[src/rtl/key_expand_128.sv]
// key_expand_128: iterative AES-128 key expansion using an external SubWord unit
// Ports: clk/reset (async active-low); start+key_in begin an expansion;
// sw_valid_out/sw_data_out request SubWord(RotWord(w3)), sw_valid_in/sw_data_in
// return it; rk_valid/rk_round/rk_data present each round key; busy, done, err
// report status. Macro KEY_EXPAND_TIMEOUT_EN adds a 16-cycle WAIT watchdog
// driving err; without it err is tied low.
module key_expand_128 #(
  parameter int DATA_LEN   = 32,
  parameter int NUM_ROUNDS = 10
) (
  input  logic                  clk,
  input  logic                  reset,
  input  logic                  start,
  input  logic [4*DATA_LEN-1:0] key_in,
  output logic                  sw_valid_out,
  output logic [DATA_LEN-1:0]   sw_data_out,
  input  logic                  sw_valid_in,
  input  logic [DATA_LEN-1:0]   sw_data_in,
  output logic                  rk_valid,
  output logic [3:0]            rk_round,
  output logic [4*DATA_LEN-1:0] rk_data,
  output logic                  busy,
  output logic                  done,
  output logic                  err
);
  localparam int W = DATA_LEN;
  typedef enum logic [1:0] {IDLE, REQ, WAIT} state_t;
  state_t         state_q;
  logic [4*W-1:0] key_q, key_d;
  logic [W-1:0]   t_d, w0_d, w1_d, w2_d, w3_d, sw_data_q;
  logic [7:0]     rcon_q, rcon_d;
  logic [3:0]     round_q;
  logic           sw_valid_q, rk_valid_q, busy_q, done_q, last_d;

  function automatic logic [W-1:0] rot_word(input logic [W-1:0] x);
    return {x[W-9:0], x[W-1:W-8]};
  endfunction

  // Next round key: each new word chains off the previously computed new word.
  always_comb begin
    t_d    = sw_data_in ^ {rcon_q, {(W-8){1'b0}}};
    w0_d   = key_q[4*W-1:3*W] ^ t_d;
    w1_d   = key_q[3*W-1:2*W] ^ w0_d;
    w2_d   = key_q[2*W-1:W] ^ w1_d;
    w3_d   = key_q[W-1:0] ^ w2_d;
    key_d  = {w0_d, w1_d, w2_d, w3_d};
    rcon_d = {rcon_q[6:0], 1'b0} ^ (rcon_q[7] ? 8'h1b : 8'h00);
    last_d = round_q == 4'(NUM_ROUNDS - 1);
  end

`ifdef KEY_EXPAND_TIMEOUT_EN
  logic [3:0] timer_q;
  logic       err_q;
  assign err = err_q;
`else
  assign err = 1'b0;
`endif

  always_ff @(posedge clk or negedge reset) begin
    if (!reset) begin
      state_q    <= IDLE;
      key_q      <= '0;
      rcon_q     <= '0;
      round_q    <= '0;
      sw_valid_q <= 1'b0;
      sw_data_q  <= '0;
      rk_valid_q <= 1'b0;
      busy_q     <= 1'b0;
      done_q     <= 1'b0;
`ifdef KEY_EXPAND_TIMEOUT_EN
      timer_q    <= '0;
      err_q      <= 1'b0;
`endif
    end else begin
      sw_valid_q <= 1'b0;
      rk_valid_q <= 1'b0;
      done_q     <= 1'b0;
`ifdef KEY_EXPAND_TIMEOUT_EN
      err_q      <= 1'b0;
`endif
      case (state_q)
        IDLE: if (start) begin
          key_q      <= key_in;
          round_q    <= '0;
          rcon_q     <= 8'h01;
          rk_valid_q <= 1'b1;
          busy_q     <= 1'b1;
          sw_valid_q <= 1'b1;
          sw_data_q  <= rot_word(key_in[W-1:0]);
          state_q    <= REQ;
        end
        REQ: begin
          state_q <= WAIT;
`ifdef KEY_EXPAND_TIMEOUT_EN
          timer_q <= '0;
`endif
        end
        WAIT: if (sw_valid_in) begin
          key_q      <= key_d;
          rcon_q     <= rcon_d;
          round_q    <= round_q + 4'd1;
          rk_valid_q <= 1'b1;
          busy_q     <= !last_d;
          done_q     <= last_d;
          sw_valid_q <= !last_d;
          sw_data_q  <= rot_word(w3_d);
          state_q    <= last_d ? IDLE : REQ;
        end
`ifdef KEY_EXPAND_TIMEOUT_EN
        else if (timer_q == 4'hf) begin
          err_q   <= 1'b1;
          busy_q  <= 1'b0;
          state_q <= IDLE;
        end else timer_q <= timer_q + 4'd1;
`endif
        default: state_q <= IDLE;
      endcase
    end
  end

  assign sw_valid_out = sw_valid_q;
  assign sw_data_out  = sw_data_q;
  assign rk_valid     = rk_valid_q;
  assign rk_round     = round_q;
  assign rk_data      = key_q;
  assign busy         = busy_q;
  assign done         = done_q;
endmodule

[config.mk]
export PLATFORM = asap7
export DESIGN_NAME = key_expand_128
export DESIGN_NICKNAME = d
export VERILOG_FILES = /design/src/rtl/key_expand_128.sv
export SDC_FILE = /design/constraint.sdc
export NUM_CORES = 1
export LEC_CHECK = 0
export BUFFER_PORTS_ARGS = -buffer_cell BUFx2_ASAP7_75t_R
export CAP_MARGIN = 20
export CORE_ASPECT_RATIO = 0.5
export CORE_MARGIN = 0.5
export CORE_UTILIZATION = 45
export CORNER = BC
export CTS_CLUSTER_SIZE = 28
export DETAILED_ROUTE_END_ITERATION = 7
export HOLD_SLACK_MARGIN = 12.0
export PLACE_DENSITY = 0.71
export SYNTH_ARGS = -nofsm -noshare
export SYNTH_HDL_FRONTEND = slang
export SYNTH_SLANG_ARGS = --single-unit
[constraint.sdc]
# times in ps, capacitances in fF
create_clock -name clk -period 235 [get_ports clk]
set_input_delay 23.5 -clock clk [delete_from_list [all_inputs] [get_ports clk]]
set_output_delay 23.5 -clock clk [all_outputs]
set_load 5 [all_outputs]
* Word level (Yosys, flattened, before mapping)
Cells that the tools add are included.
** Storage, ports and cells
- Input bits :: 164
- Output and inout bits :: 169
- Word-level logic and storage cells :: 53
- Register bits after elaboration :: 178
** Operators by class
- Muxes and demuxes :: 27
- Add/sub/neg operators :: 1
- Reductions and logical operators :: 5
- Bitwise logic cells :: 6
- Equality and inequality tests :: 5
** Operators with widths (number)
- $mux W128 :: 2
- $pmux W128 S2 :: 1
- $xor A32 B32 Y32 :: 5
- $mux W32 :: 2
- $pmux W32 S2 :: 1
- $mux W8 :: 2
- $pmux W8 S2 :: 1
- $mux W1 :: 8
- $mux W4 :: 2
- $pmux W4 S2 :: 1
- $xor A8 B5 Y8 :: 1
- $pmux W1 S2 :: 3
- $pmux W2 S3 :: 1
- $mux W5 :: 1
- $add A4 B1 Y4 const B :: 1
- $eq A4 B4 Y1 const B :: 1
- $mux W2 :: 2
- $ne A2 B2 Y1 const B :: 2
- $reduce_and A3 Y1 :: 1
- $eq A2 B1 Y1 const B :: 1
- $eq A2 B2 Y1 const B :: 1
- $logic_not A2 Y1 :: 1
- $reduce_and A2 Y1 :: 1
- $reduce_bool A2 Y1 :: 1
- $logic_not A1 Y1 :: 1

* Depth between registers and ports, before layout
Gate-level depths: netlist of run 1.
- Depth after elaboration :: 7
- Depth in mapped cells :: 8
- Gate-level depth less buffers :: 5

* Worst setup path after synthesis of run 1
No wires, ideal clock.
- Path type :: reg-to-reg
- Start point :: register state_q[1]
- End point :: register key_q[45] (netlist: rk_data[45])
- Slack :: 32.4 ps
- Library setup time :: 15.1 ps
- Path buffers :: 3
- Period minus slack after synthesis :: 202.6 ps
- Data arrival time :: 187.5 ps
- Data required time :: 219.9 ps
- Stages on the path, launching flop included :: 8
- Cells stage by stage :: DFFASRHQNx1 BUFx2 OA31x2 INVx2 BUFx6f BUFx6f OA211x2 AOI21x1
** On the way
- Word-level cells in the longest chain between the ends :: 3
- Elaborated cells on any way between the ends :: 7
- Those cells by class :: eq/ne (3); mux (1); reduce/logical (3)
** RTL lines
- start: declaration :: line 28 : state_t state_q;
- start signal: assignment :: line 107 : state_q <= last_d ? IDLE : REQ;
- $eq A2 B2 Y1 or $logic_not A2 Y1 (tied branches) :: line 81 : case (state_q)
- $ne A2 B2 Y1 (no source line) or $reduce_bool A2 Y1 (tied branches)
- $reduce_and A3 Y1 (no source line)
- end signal: assignment :: line 83 : key_q <= key_in;
- end signal: assignment :: line 99 : key_q <= key_d;
- end: declaration :: line 29 : logic [4*W-1:0] key_q, key_d;
Parallel ways exist; a longest one is shown, timed or not.
A chain may end at the register's enable or synchronous reset.

* Worst setup path after layout of run 1
- Start point :: register state_q[0]
- End point :: register key_q[43] (netlist: rk_data[43])
Same word-level chain as after synthesis.

==> impl_metrics.csv, run 1 <==
group,metric,value,unit
logic_synthesis,syn-cell-area,156,µm²
finish,fill_cells,1606,
floorplanning,fp-row-count,48,
finish,n_antenna_cell,0,
run_status,violated_checks,"setup timing",
critical_path,crit_arrival,283,ps
timing,final.min_clock_period,241,ps
timing,max_slew_violation_count,0,
timing,relSlewSlack,52.5,%
timing,worst_slack,-6.26,ps
finish,layoutNonFillerInstCount,2087,
power_and_ir_drop,switching_share,45.6,%
timing,report.final.hold_viol_count,0,
critical_path,critical_path_class,"reg2reg",
timing,fin_worst_skew,7.75,ps
route,finalWirelength,4630,µm
critical_path,critical_path.reg2reg.startpoint,"state_q[0]",
route,drc_errors,0,
floorplanning,num_io_pins,333,
logic_synthesis,syn-mean-instance-area,0.135,µm²
timing,final.setup.tns,-20.8,ps
cts,cts_num_sinks,146,
cts,cts_htree_levels,4,
logic_synthesis,postSynthRegisterBits,146,
route,routed_via_density,7.34,
timing,finalCritPeriodShare,103,%
global_routing,grt_first_pass_wirelength,7080,µm
route,drtIter0Drc,416,
power_and_ir_drop,clock_power_share,13.0,%
finish,area.growth.synth_to_final,42.4,%
floorplanning,chipHeight,14.2,µm
cts,ctsRootBufferMaster,"BUFx8_ASAP7_75t_R",
critical_path,crit_path_end_kind,"flip-flop",
floorplanning,core,340,µm²
logic_synthesis,synth.yosys.warnings,1,
power_and_ir_drop,switching_power_summed_over_all_nets,4630,µW
run_status,run_status,"finished with violations",
power_and_ir_drop,power.internal,5520,µW
cts,clk_latency,62,ps
job,max-cap-violations,0,
timing,finalSetupViolations,7,
finish,fin_area,222,µm²
route,routed-via-count,15323,
placement,place.port_buffers,331,
power_and_ir_drop,power.combinational.fraction,65.9,%
critical_path,worst-r2r-setup-slack,-6,ps
finish,multi_input_comb_area,82.8,µm²
global_routing,grt_remaining_overflow,0,
cts,clock_tree.buffer_depth,2,
placement,dp_hpwl,3080,µm
floorplanning,floorplan.die_area,387,µm²
placement,place.gp.congestion,0.601,
cts,clkTransAtPathRegs,10,ps
route,ant_nets,0,
logic_synthesis,syn_inst,1152,
timing,timing_worst_slew_pin_value,152,ps
finish,finalNetCount,2119,
power_and_ir_drop,power.share.sequential,21.1,%
critical_path,worst-path-max-fanout,57,
critical_path,cp-start-kind,"flip-flop",
logic_synthesis,yosysUniqueCellTypes,33,
finish,drive_gt1_share,51.1,%
floorplanning,die_wd,27.3,µm
cts,tritoncts,"built",
floorplanning,starting_density_of_the_core,45.8,%
cts,cts_inserted_buffers,17,
route,detailed_routing_iterations_pass_1,4,
timing,maxClockFrequency,4140,MHz
placement,placedInstanceArea,185,µm²
logic_synthesis,synth-seq-area-share,35.5,%
power_and_ir_drop,vdd.ir_drop.worst,0.0182,V
finish,seq_cell_area,55.3,µm²
power_and_ir_drop,power_leakage,0.119,µW
placement,post-place-cells,1657,
global_routing,number_of_global_route_vias_before_repair,14839,
global_routing,pin_count_of_the_biggest_net_entering_global_routing,73,
critical_path,worst_ep_required_time,276,ps
power_and_ir_drop,cellPowerDensity,45700,nW/µm²
route,wl_per_cell,2.22,µm
min_path,min_from,"key_in[119]",
critical_path,critical_path.startpoint,"state_q[0]",
min_path,hp-class,"in2reg",
global_routing,globalRouteTotalUtil,14.3,%
[area by class of cell]
| type | instances | share of cell area, % |
|---|---|---|
| Timing Repair Buffer | 778 | 26.6 |
| Clock buffer | 25 | 3.21 |
| Clock inverter | 5 | 0.184 |
| Tap cell | 121 | 1.59 |
| Sequential cell | 146 | 24.9 |
| Inverter | 164 | 3.26 |
| Multi-Input combinational cell | 701 | 37.3 |
| Tie cell | 147 | 2.90 |
[power by group through the flow]
stage	clock network (µW)	logic [µW]	registers, µW
4_1_cts	1330	6540	2140
6_report	1320	6690	2140
3_3_place_gp	0	6120	2140
3_5_place_dp	0	6190	2150
5_1_grt	1360	6890	2170
2_1_floorplan	0	5330	1970
[timing repair]
action                                 in CTS  in global routing
hold buffers                              338                 56
resized for setup                           0                  5
cloned                                      0                  0
setup buffers                               1                  5
setup endpoints to repair                   1                 33
endpoints found under the hold margin     167                 24
[path summary, 6_finish.rpt]
check | cells after the start | endpoint
setup / recovery | 7 | rk_data[43]
hold / removal | 5 | rk_data[119]
setup reg to reg | 7 | rk_data[43]
hold reg to reg | 1 | busy
max in group asynchronous | 5 | rk_data[31]
min in group asynchronous | 5 | rk_data[108]
[critical path, cell delays in order, from the launching register on]
cell,delay (ps)
DFFASRHQNx1_ASAP7_75t_R,55
INVx2_ASAP7_75t_R,12
BUFx8_ASAP7_75t_R,31
BUFx3_ASAP7_75t_R,39
OAI21x1_ASAP7_75t_R,10
BUFx2_ASAP7_75t_R,16
OA211x2_ASAP7_75t_R,25
AOI21x1_ASAP7_75t_R,9
[Yosys cell counts, drive strengths merged]
cell       count  area (µm²)
AND2           4       0.350
AND3          24        2.10
AND4          32        3.27
AND5          16        1.87
AO21          71        6.21
AO22          46        6.04
AO221          1       0.146
AOI21         58        6.77
AOI22         17        2.48
BUF          139        10.6
DFFASRHQN    146        55.3
INV          164        7.20
NAND2         18        1.57
NAND3          1       0.292
NOR2           2       0.175
OA21           9       0.919
OA211         41        4.78
OA22          30        4.37
OA31           1       0.219
OAI21         89        10.4
OAI22         23        3.35
OR2            9       0.787
OR3           52        4.55
OR4           40        4.08
OR5           18        2.10
TIEHI          1      0.0437
TIELO          1      0.0437
XNOR2         67        10.7
XOR2          32        5.13
[metrics by stage]
stage / util [%] / hold slack, ps / setup WS (ps) / total power [µW]
finish: 65.3 / 13.2 / -6.26 / 10200
global route: 65.3 / 12.6 / -9.44 / 10400
CTS: 63.9 / -14.2 / 2.63 / 10000
detailed placement: 54.4 / 39.0 / 4.18 / 8350
global placement: 54.4 / 38.5 / 7.53 / 8250
floorplan: - / 6.60 / 32.4 / 7300
[cells by family after synthesis]
family          share of synthesized area [%]
compound gates                           29.3
flops                                    35.5
simple gates                             13.6
other cells                            0.0561
buf+inv                                  11.4
xor+xnor                                 10.2
[cell usage in the layout (no fill, tap or decap), types with 3 or more instances in the layout]
| cell | netlist | final |
|---|---|---|
| BUFx3_ASAP7_75t_R | 13 | 35 |
| INVx1_ASAP7_75t_R | 162 | 162 |
| OR5x1_ASAP7_75t_R | 18 | 18 |
| AOI22x1_ASAP7_75t_R | 17 | 17 |
| XOR2x2_ASAP7_75t_R | 32 | 32 |
| AND4x1_ASAP7_75t_R | 32 | 32 |
| OR3x1_ASAP7_75t_R | 52 | 52 |
| OA22x2_ASAP7_75t_R | 30 | 30 |
| AND5x1_ASAP7_75t_R | 16 | 16 |
| INVx4_ASAP7_75t_R | 0 | 4 |
| BUFx6f_ASAP7_75t_R | 3 | 16 |
| OA211x2_ASAP7_75t_R | 41 | 41 |
| OA21x2_ASAP7_75t_R | 9 | 9 |
| XNOR2x2_ASAP7_75t_R | 67 | 67 |
| OAI21x1_ASAP7_75t_R | 89 | 89 |
| BUFx8_ASAP7_75t_R | 0 | 3 |
| OR4x1_ASAP7_75t_R | 40 | 40 |
| BUFx2_ASAP7_75t_R | 122 | 724 |
| NAND2x1_ASAP7_75t_R | 18 | 17 |
| AND2x2_ASAP7_75t_R | 4 | 3 |
| AO21x1_ASAP7_75t_R | 71 | 71 |
| OAI22x1_ASAP7_75t_R | 23 | 23 |
| DFFASRHQNx1_ASAP7_75t_R | 146 | 146 |
| TIEHIx1_ASAP7_75t_R | 1 | 146 |
| AOI21x1_ASAP7_75t_R | 58 | 58 |
| BUFx12_ASAP7_75t_R | 0 | 7 |
| AO22x1_ASAP7_75t_R | 46 | 46 |
| AND3x1_ASAP7_75t_R | 24 | 24 |
| OR2x2_ASAP7_75t_R | 9 | 9 |
| BUFx16f_ASAP7_75t_R | 0 | 16 |
[metal layers]
metal | up-vias | track usage [%] | wire length (µm)
M4 | 374 | 2.58 | 501
M1 | 5487 | - | -
M2 | 8115 | 28.9 | 1370
M5 | 2 | 5.07 | 269
M3 | 1345 | 32.4 | 2500
M6 | 0 | 0 | 0
M7 | - | 0 | 0
[sequential cells by signal (all words and copies together), names as in the netlist]
register and cells:
busy 1, done 1, rcon_q 8, rk_data 128
rk_round 4, rk_valid 1, state_q 2, sw_valid_out 1
(Power assumes the default switching activity.)
==> inputs of run 2 (changes only) <==
Settings changed: CTS_BUF_LIST from default to BUFx4_ASAP7_75t_R BUFx8_ASAP7_75t_R, CTS_CLUSTER_DIAMETER from default to 50.
==> impl_metrics.csv, run 2 (synthesized netlist as in run 1, its figures left out) <==
group,metric,value,unit
run_status,run_status,"completed",
finish,multi_input_comb_area,82.8,µm²
power_and_ir_drop,vdd.ir_drop.worst,0.0129,V
finish,drive_gt1_share,47.8,%
route,drtIter0Drc,340,
timing,finalSetupViolations,0,
power_and_ir_drop,power_leakage,0.108,µW
critical_path,critPathSlowestCell,"DFFASRHQNx1_ASAP7_75t_R",
floorplanning,floorplan.die_area,387,µm²
global_routing,globalRouteTotalUtil,13.9,%
route,ant_nets,0,
placement,place.gp.congestion,0.601,
cts,clock_tree.buffer_depth,2,
timing,timing_worst_slew_pin_value,154,ps
timing,relSlewSlack,51.9,%
route,wl_per_cell,2.26,µm
cts,cts_num_sinks,146,
placement,dp_hpwl,3080,µm
finish,fill_cells,1695,
route,drc_errors,0,
placement,place.port_buffers,331,
job,max-cap-violations,0,
critical_path,critical_path_class,"reg2reg",
cts,clk_latency,51,ps
critical_path,crit_arrival,268,ps
timing,final.min_clock_period,233,ps
finish,largest_register_ffs,128,
critical_path,rr_worst_depth,6,
timing,maxClockFrequency,4290,MHz
cts,clkTransAtPathRegs,13,ps
floorplanning,num_io_pins,333,
finish,seq_cell_area,55.3,µm²
finish,finalNetCount,1994,
global_routing,number_of_global_route_vias_before_repair,14406,
critical_path,cell_by_cell_listing_of_the_critical_path,"NAND3x2 > OA31x2 > INVx4 > BUFx24 > OA211x2 > AOI21x1",
critical_path,worst_ep_required_time,269,ps
route,detailed_routing_iterations_pass_1,4,
finish,top_library_cells_by_usage_in_the_layout_fill_and_taps_aside,"BUFx2_ASAP7_75t_R (600), INVx1_ASAP7_75t_R (162), DFFASRHQNx1_ASAP7_75t_R (146), TIEHIx1_ASAP7_75t_R (146), OAI21x1_ASAP7_75t_R (89)",
global_routing,pin_count_of_the_biggest_net_entering_global_routing,73,
critical_path,cp-start-kind,"flip-flop",
min_path,hp-class,"in2reg",
power_and_ir_drop,cellPowerDensity,44600,nW/µm²
floorplanning,core,340,µm²
cts,tritoncts,"built",
route,routed_via_density,7.51,
floorplanning,chipHeight,14.2,µm
timing,final.setup.tns,0,ps
cts,cts_inserted_buffers,17,
global_routing,grt_remaining_overflow,0,
floorplanning,fp-row-count,48,
global_routing,grt_first_pass_wirelength,6890,µm
finish,n_antenna_cell,0,
route,routed-via-count,14735,
cts,cts_htree_levels,4,
timing,fin_worst_skew,5.28,ps
timing,finalCritPeriodShare,99.2,%
critical_path,crit_path_end_kind,"flip-flop",
floorplanning,starting_density_of_the_core,45.8,%
timing,max_slew_violation_count,0,
min_path,min_path_cells,5,
timing,report.final.hold_viol_count,0,
route,finalWirelength,4430,µm
finish,area.growth.synth_to_final,34.1,%
finish,postLayoutCoreUtil,61.5,%
critical_path,worst-path-max-fanout,43,
floorplanning,die_wd,27.3,µm
cts,ctsRootBufferMaster,"BUFx8_ASAP7_75t_R",
finish,final_common_cell,"BUFx2_ASAP7_75t_R",
critical_path,worst_path_largest_cell_delay,59,ps
[run 2: changes by cell type in the layout (fill, tap and decap cells not counted), moves of 7 or more]
cell                 delta
BUFx8_ASAP7_75t_R      +15
BUFx12_ASAP7_75t_R      -7
BUFx16f_ASAP7_75t_R    -16
BUFx2_ASAP7_75t_R     -124
INVx2_ASAP7_75t_R       +7
[run 2: layout make-up]
type,instances,area share [%]
clock buffer,18,1.51
clock inverter,12,0.391
inverter,164,3.46
multi-input combinational,701,39.6
sequential,146,26.5
tap,121,1.69
tie,147,3.08
timing repair buffer,653,23.8
[run 2: metrics by stage]
stage / cell area [µm²] / hold slack [ps] / std cells / setup WS [ps] / power [µW]
2_1_floorplan: 162 / 6.60 / 1297 / 32.4 / 7300
3_3_place_gp: 185 / 38.5 / 1657 / 7.53 / 8250
3_5_place_dp: 185 / 39.0 / 1657 / 4.18 / 8350
4_1_cts: 208 / 12.1 / 1956 / 0.683 / 9250
5_1_grt: 209 / 12.2 / 1962 / -0.212 / 9580
6_report: 209 / 14.3 / 1962 / 1.91 / 9320
[run 2: power by group]
group,internal [µW],leakage (µW),total (µW),switching (µW)
registers,1610,0.0172,2140,527
clock network,366,0.00326,742,376
logic,2860,0.0878,6440,3580
total,4840,0.108,9320,4480
[run 2: what timing repair did]
item	in CTS	in global routing
resized for setup	0	3
hold buffers	269	1
endpoints found under the setup margin	0	42
setup buffers	0	5
hold endpoints to repair	162	1
[run 2: worst max-delay path, delay by kind of cell (launching register included)]
kind,cells,cell delay [ps]
AO/OA/AOI/OAI,3,81
buffers and inverters,2,41
flip-flops,1,59
AND/OR/NAND/NOR,1,22
[run 2: layer usage]
layer | up-vias | track usage, % | wire length, µm | share of wire, %
M7 | - | 0 | 0 | 0
M6 | 0 | 0 | 0 | 0
M5 | 0 | 4.71 | 262 | 5.9
M4 | 356 | 3.12 | 474 | 11
M3 | 1253 | 31.1 | 2340 | 53
M2 | 7889 | 28.3 | 1350 | 30
M1 | 5237 | - | - | -
[run 2: worst paths after layout]
path                              from      endpoint  slack [ps]
max reg2reg                 state_q[0]   rk_data[87]           2
min in group asynchronous        reset     rcon_q[7]          18
min                        key_in[124]  rk_data[124]          14
min reg2reg                       busy          busy          39
max                         state_q[0]   rk_data[87]           2
max in group asynchronous        reset   rk_data[63]         158
==> inputs of run 3 (changes only) <==
Settings changed: CORE_UTILIZATION 45 to 55, PLACE_DENSITY 0.71 to 0.84.
==> impl_metrics.csv, run 3 (synthesized netlist as in run 1, its figures left out) <==
group,metric,value,unit
critical_path,crit_arrival,267,ps
timing,final.setup.tns,0,ps
cts,tritoncts,"built",
power_and_ir_drop,power.combinational.fraction,68.6,%
timing,fin_worst_skew,3.55,ps
run_status,run_status,"completed",
cts,clkTransAtPathRegs,13,ps
route,wl_per_cell,2.34,µm
route,drtIter0Drc,353,
floorplanning,floorplan.die_area,320,µm²
route,routed-wl-m3,2320,µm
finish,area.growth.synth_to_final,32.7,%
placement,place.port_buffers,331,
critical_path,crit_path_end_kind,"flip-flop",
critical_path,worst_ep_required_time,270,ps
route,drc_errors,0,
finish,largest_register_ffs,128,
min_path,hp-class,"in2reg",
placement,dp_hpwl,2930,µm
cts,clk_latency,49,ps
cts,ctsRootBufferMaster,"BUFx8_ASAP7_75t_R",
finish,n_antenna_cell,0,
cts,clock_tree.buffer_depth,2,
cts,cts_num_sinks,146,
timing,finalHoldWorstSlack,14.2,ps
power_and_ir_drop,cellPowerDensity,45200,nW/µm²
finish,finalNetCount,1975,
timing,timing_worst_slew_pin_value,156,ps
critical_path,critical_path_class,"reg2reg",
global_routing,grt_first_pass_wirelength,6960,µm
route,m4RoutedLength,577,µm
route,routed_via_density,7.77,
route,ant_nets,0,
timing,grt_setup_unrepaired,"false",
power_and_ir_drop,switching_share,48.2,%
critical_path,worst-path-max-fanout,23,
global_routing,number_of_global_route_vias_before_repair,14382,
route,finalWirelength,4470,µm
cts,cts_inserted_buffers,17,
timing,relSlewSlack,51.2,%
power_and_ir_drop,power.internal,4840,µW
cts,cts_htree_levels,4,
floorplanning,fp-row-count,43,
global_routing,globalRouteTotalUtil,17.0,%
route,detail_route.wirelength.m2,1270,µm
floorplanning,starting_density_of_the_core,56.5,%
timing,finalCritPeriodShare,98.9,%
finish,drive_gt1_share,47.3,%
route,detailed_routing_iterations_pass_1,4,
power_and_ir_drop,clock_power_share,8.5,%
power_and_ir_drop,vdd.ir_drop.worst,0.0170,V
placement,place.gp.congestion,0.615,
global_routing,grt_remaining_overflow,0,
timing,finalSetupViolations,0,
route,routed-via-count,14844,
critical_path,cp-start-kind,"flip-flop",
floorplanning,num_io_pins,333,
floorplanning,chipHeight,12.9,µm
global_routing,pin_count_of_the_biggest_net_entering_global_routing,55,
finish,fill_cells,1171,
timing,max_slew_violation_count,0,
power_and_ir_drop,switching_power_summed_over_all_nets,4510,µW
power_and_ir_drop,power_leakage,0.107,µW
min_path,min_path_cells,5,
critical_path,rr_worst_depth,9,
job,max-cap-violations,0,
timing,final.min_clock_period,232,ps
finish,top_library_cells_by_usage_in_the_layout_fill_and_taps_aside,"BUFx2_ASAP7_75t_R (595), INVx1_ASAP7_75t_R (162), DFFASRHQNx1_ASAP7_75t_R (146), TIEHIx1_ASAP7_75t_R (146), OAI21x1_ASAP7_75t_R (89)",
timing,report.final.hold_viol_count,0,
timing,maxClockFrequency,4300,MHz
floorplanning,die_wd,24.8,µm
floorplanning,core,276,µm²
finish,final_common_cell,"BUFx2_ASAP7_75t_R",
power_and_ir_drop,power.share.sequential,22.9,%
[run 3: changes by cell type in the layout (fill, tap and decap cells not counted), sizes merged]
cell	change
INV	-1
BUF	-16
[run 3: layer usage]
layer,track usage (%),vias up
M7,0,-
M6,0,0
M5,6.69,4
M4,4.06,381
M3,37.1,1542
M2,34.9,7716
M1,-,5201
[run 3: layout make-up]
type	count	area [µm²]	area share, %
multi-input cells	701	82.8	40.0
flip-flops and latches	146	55.3	26.8
repair buffers	634	48.2	23.3
inverters	164	7.22	3.49
tie cells	147	6.43	3.11
clock buffers	21	3.67	1.78
well taps	86	2.51	1.21
clock inverters	11	0.714	0.345
[run 3: through the flow]
stage                     instance area, µm²  cells  power [µW]  utilization, %  setup WS [ps]
final                                    207   1910        9350            75.0           2.65
after floorplan                          162   1297        7300               -           32.4
after global placement                   183   1611        8170            66.3           7.41
after global routing                     207   1910        9590            75.0           1.49
after detailed placement                 183   1611        8280            66.3           4.85
after CTS                                207   1907        9220            74.9           2.54
[run 3: power groups by stage]
| stage | clock, µW | sequential [µW] | combinational [µW] |
|---|---|---|---|
| global placement | 0 | 2140 | 6030 |
| detailed placement | 0 | 2160 | 6120 |
| finish | 792 | 2140 | 6410 |
| floorplan | 0 | 1970 | 5330 |
| global route | 822 | 2170 | 6590 |
| CTS | 791 | 2140 | 6290 |
[run 3: path summary, 6_finish.rpt]
path	slack (ps)	start	to
worst min-delay path	14	key_in[59]	rk_data[59]
min in group asynchronous	19	reset	rk_data[34]
worst max-delay path	3	state_q[0]	rk_data[116]
max in group asynchronous	157	reset	rk_data[60]
worst min register to register	41	rk_round[3]	rk_round[3]
worst max register to register	3	state_q[0]	rk_data[116]
[run 3: critical path: stages (launching register included)]
cell,delay [ps]
DFFASRHQNx1_ASAP7_75t_R,39
BUFx3_ASAP7_75t_R,20
NAND3x2_ASAP7_75t_R,14
OA31x2_ASAP7_75t_R,33
INVx3_ASAP7_75t_R,12
BUFx6f_ASAP7_75t_R,19
BUFx3_ASAP7_75t_R,28
OAI21x1_ASAP7_75t_R,7
AO22x1_ASAP7_75t_R,18
BUFx2_ASAP7_75t_R,14
[run 3: timing repair]
action,4_1_cts,5_1_grt
endpoints found under the hold margin,161,1
setup buffers,0,2
endpoints found under the setup margin,0,29
hold buffers,264,1
gates resized for setup,0,1
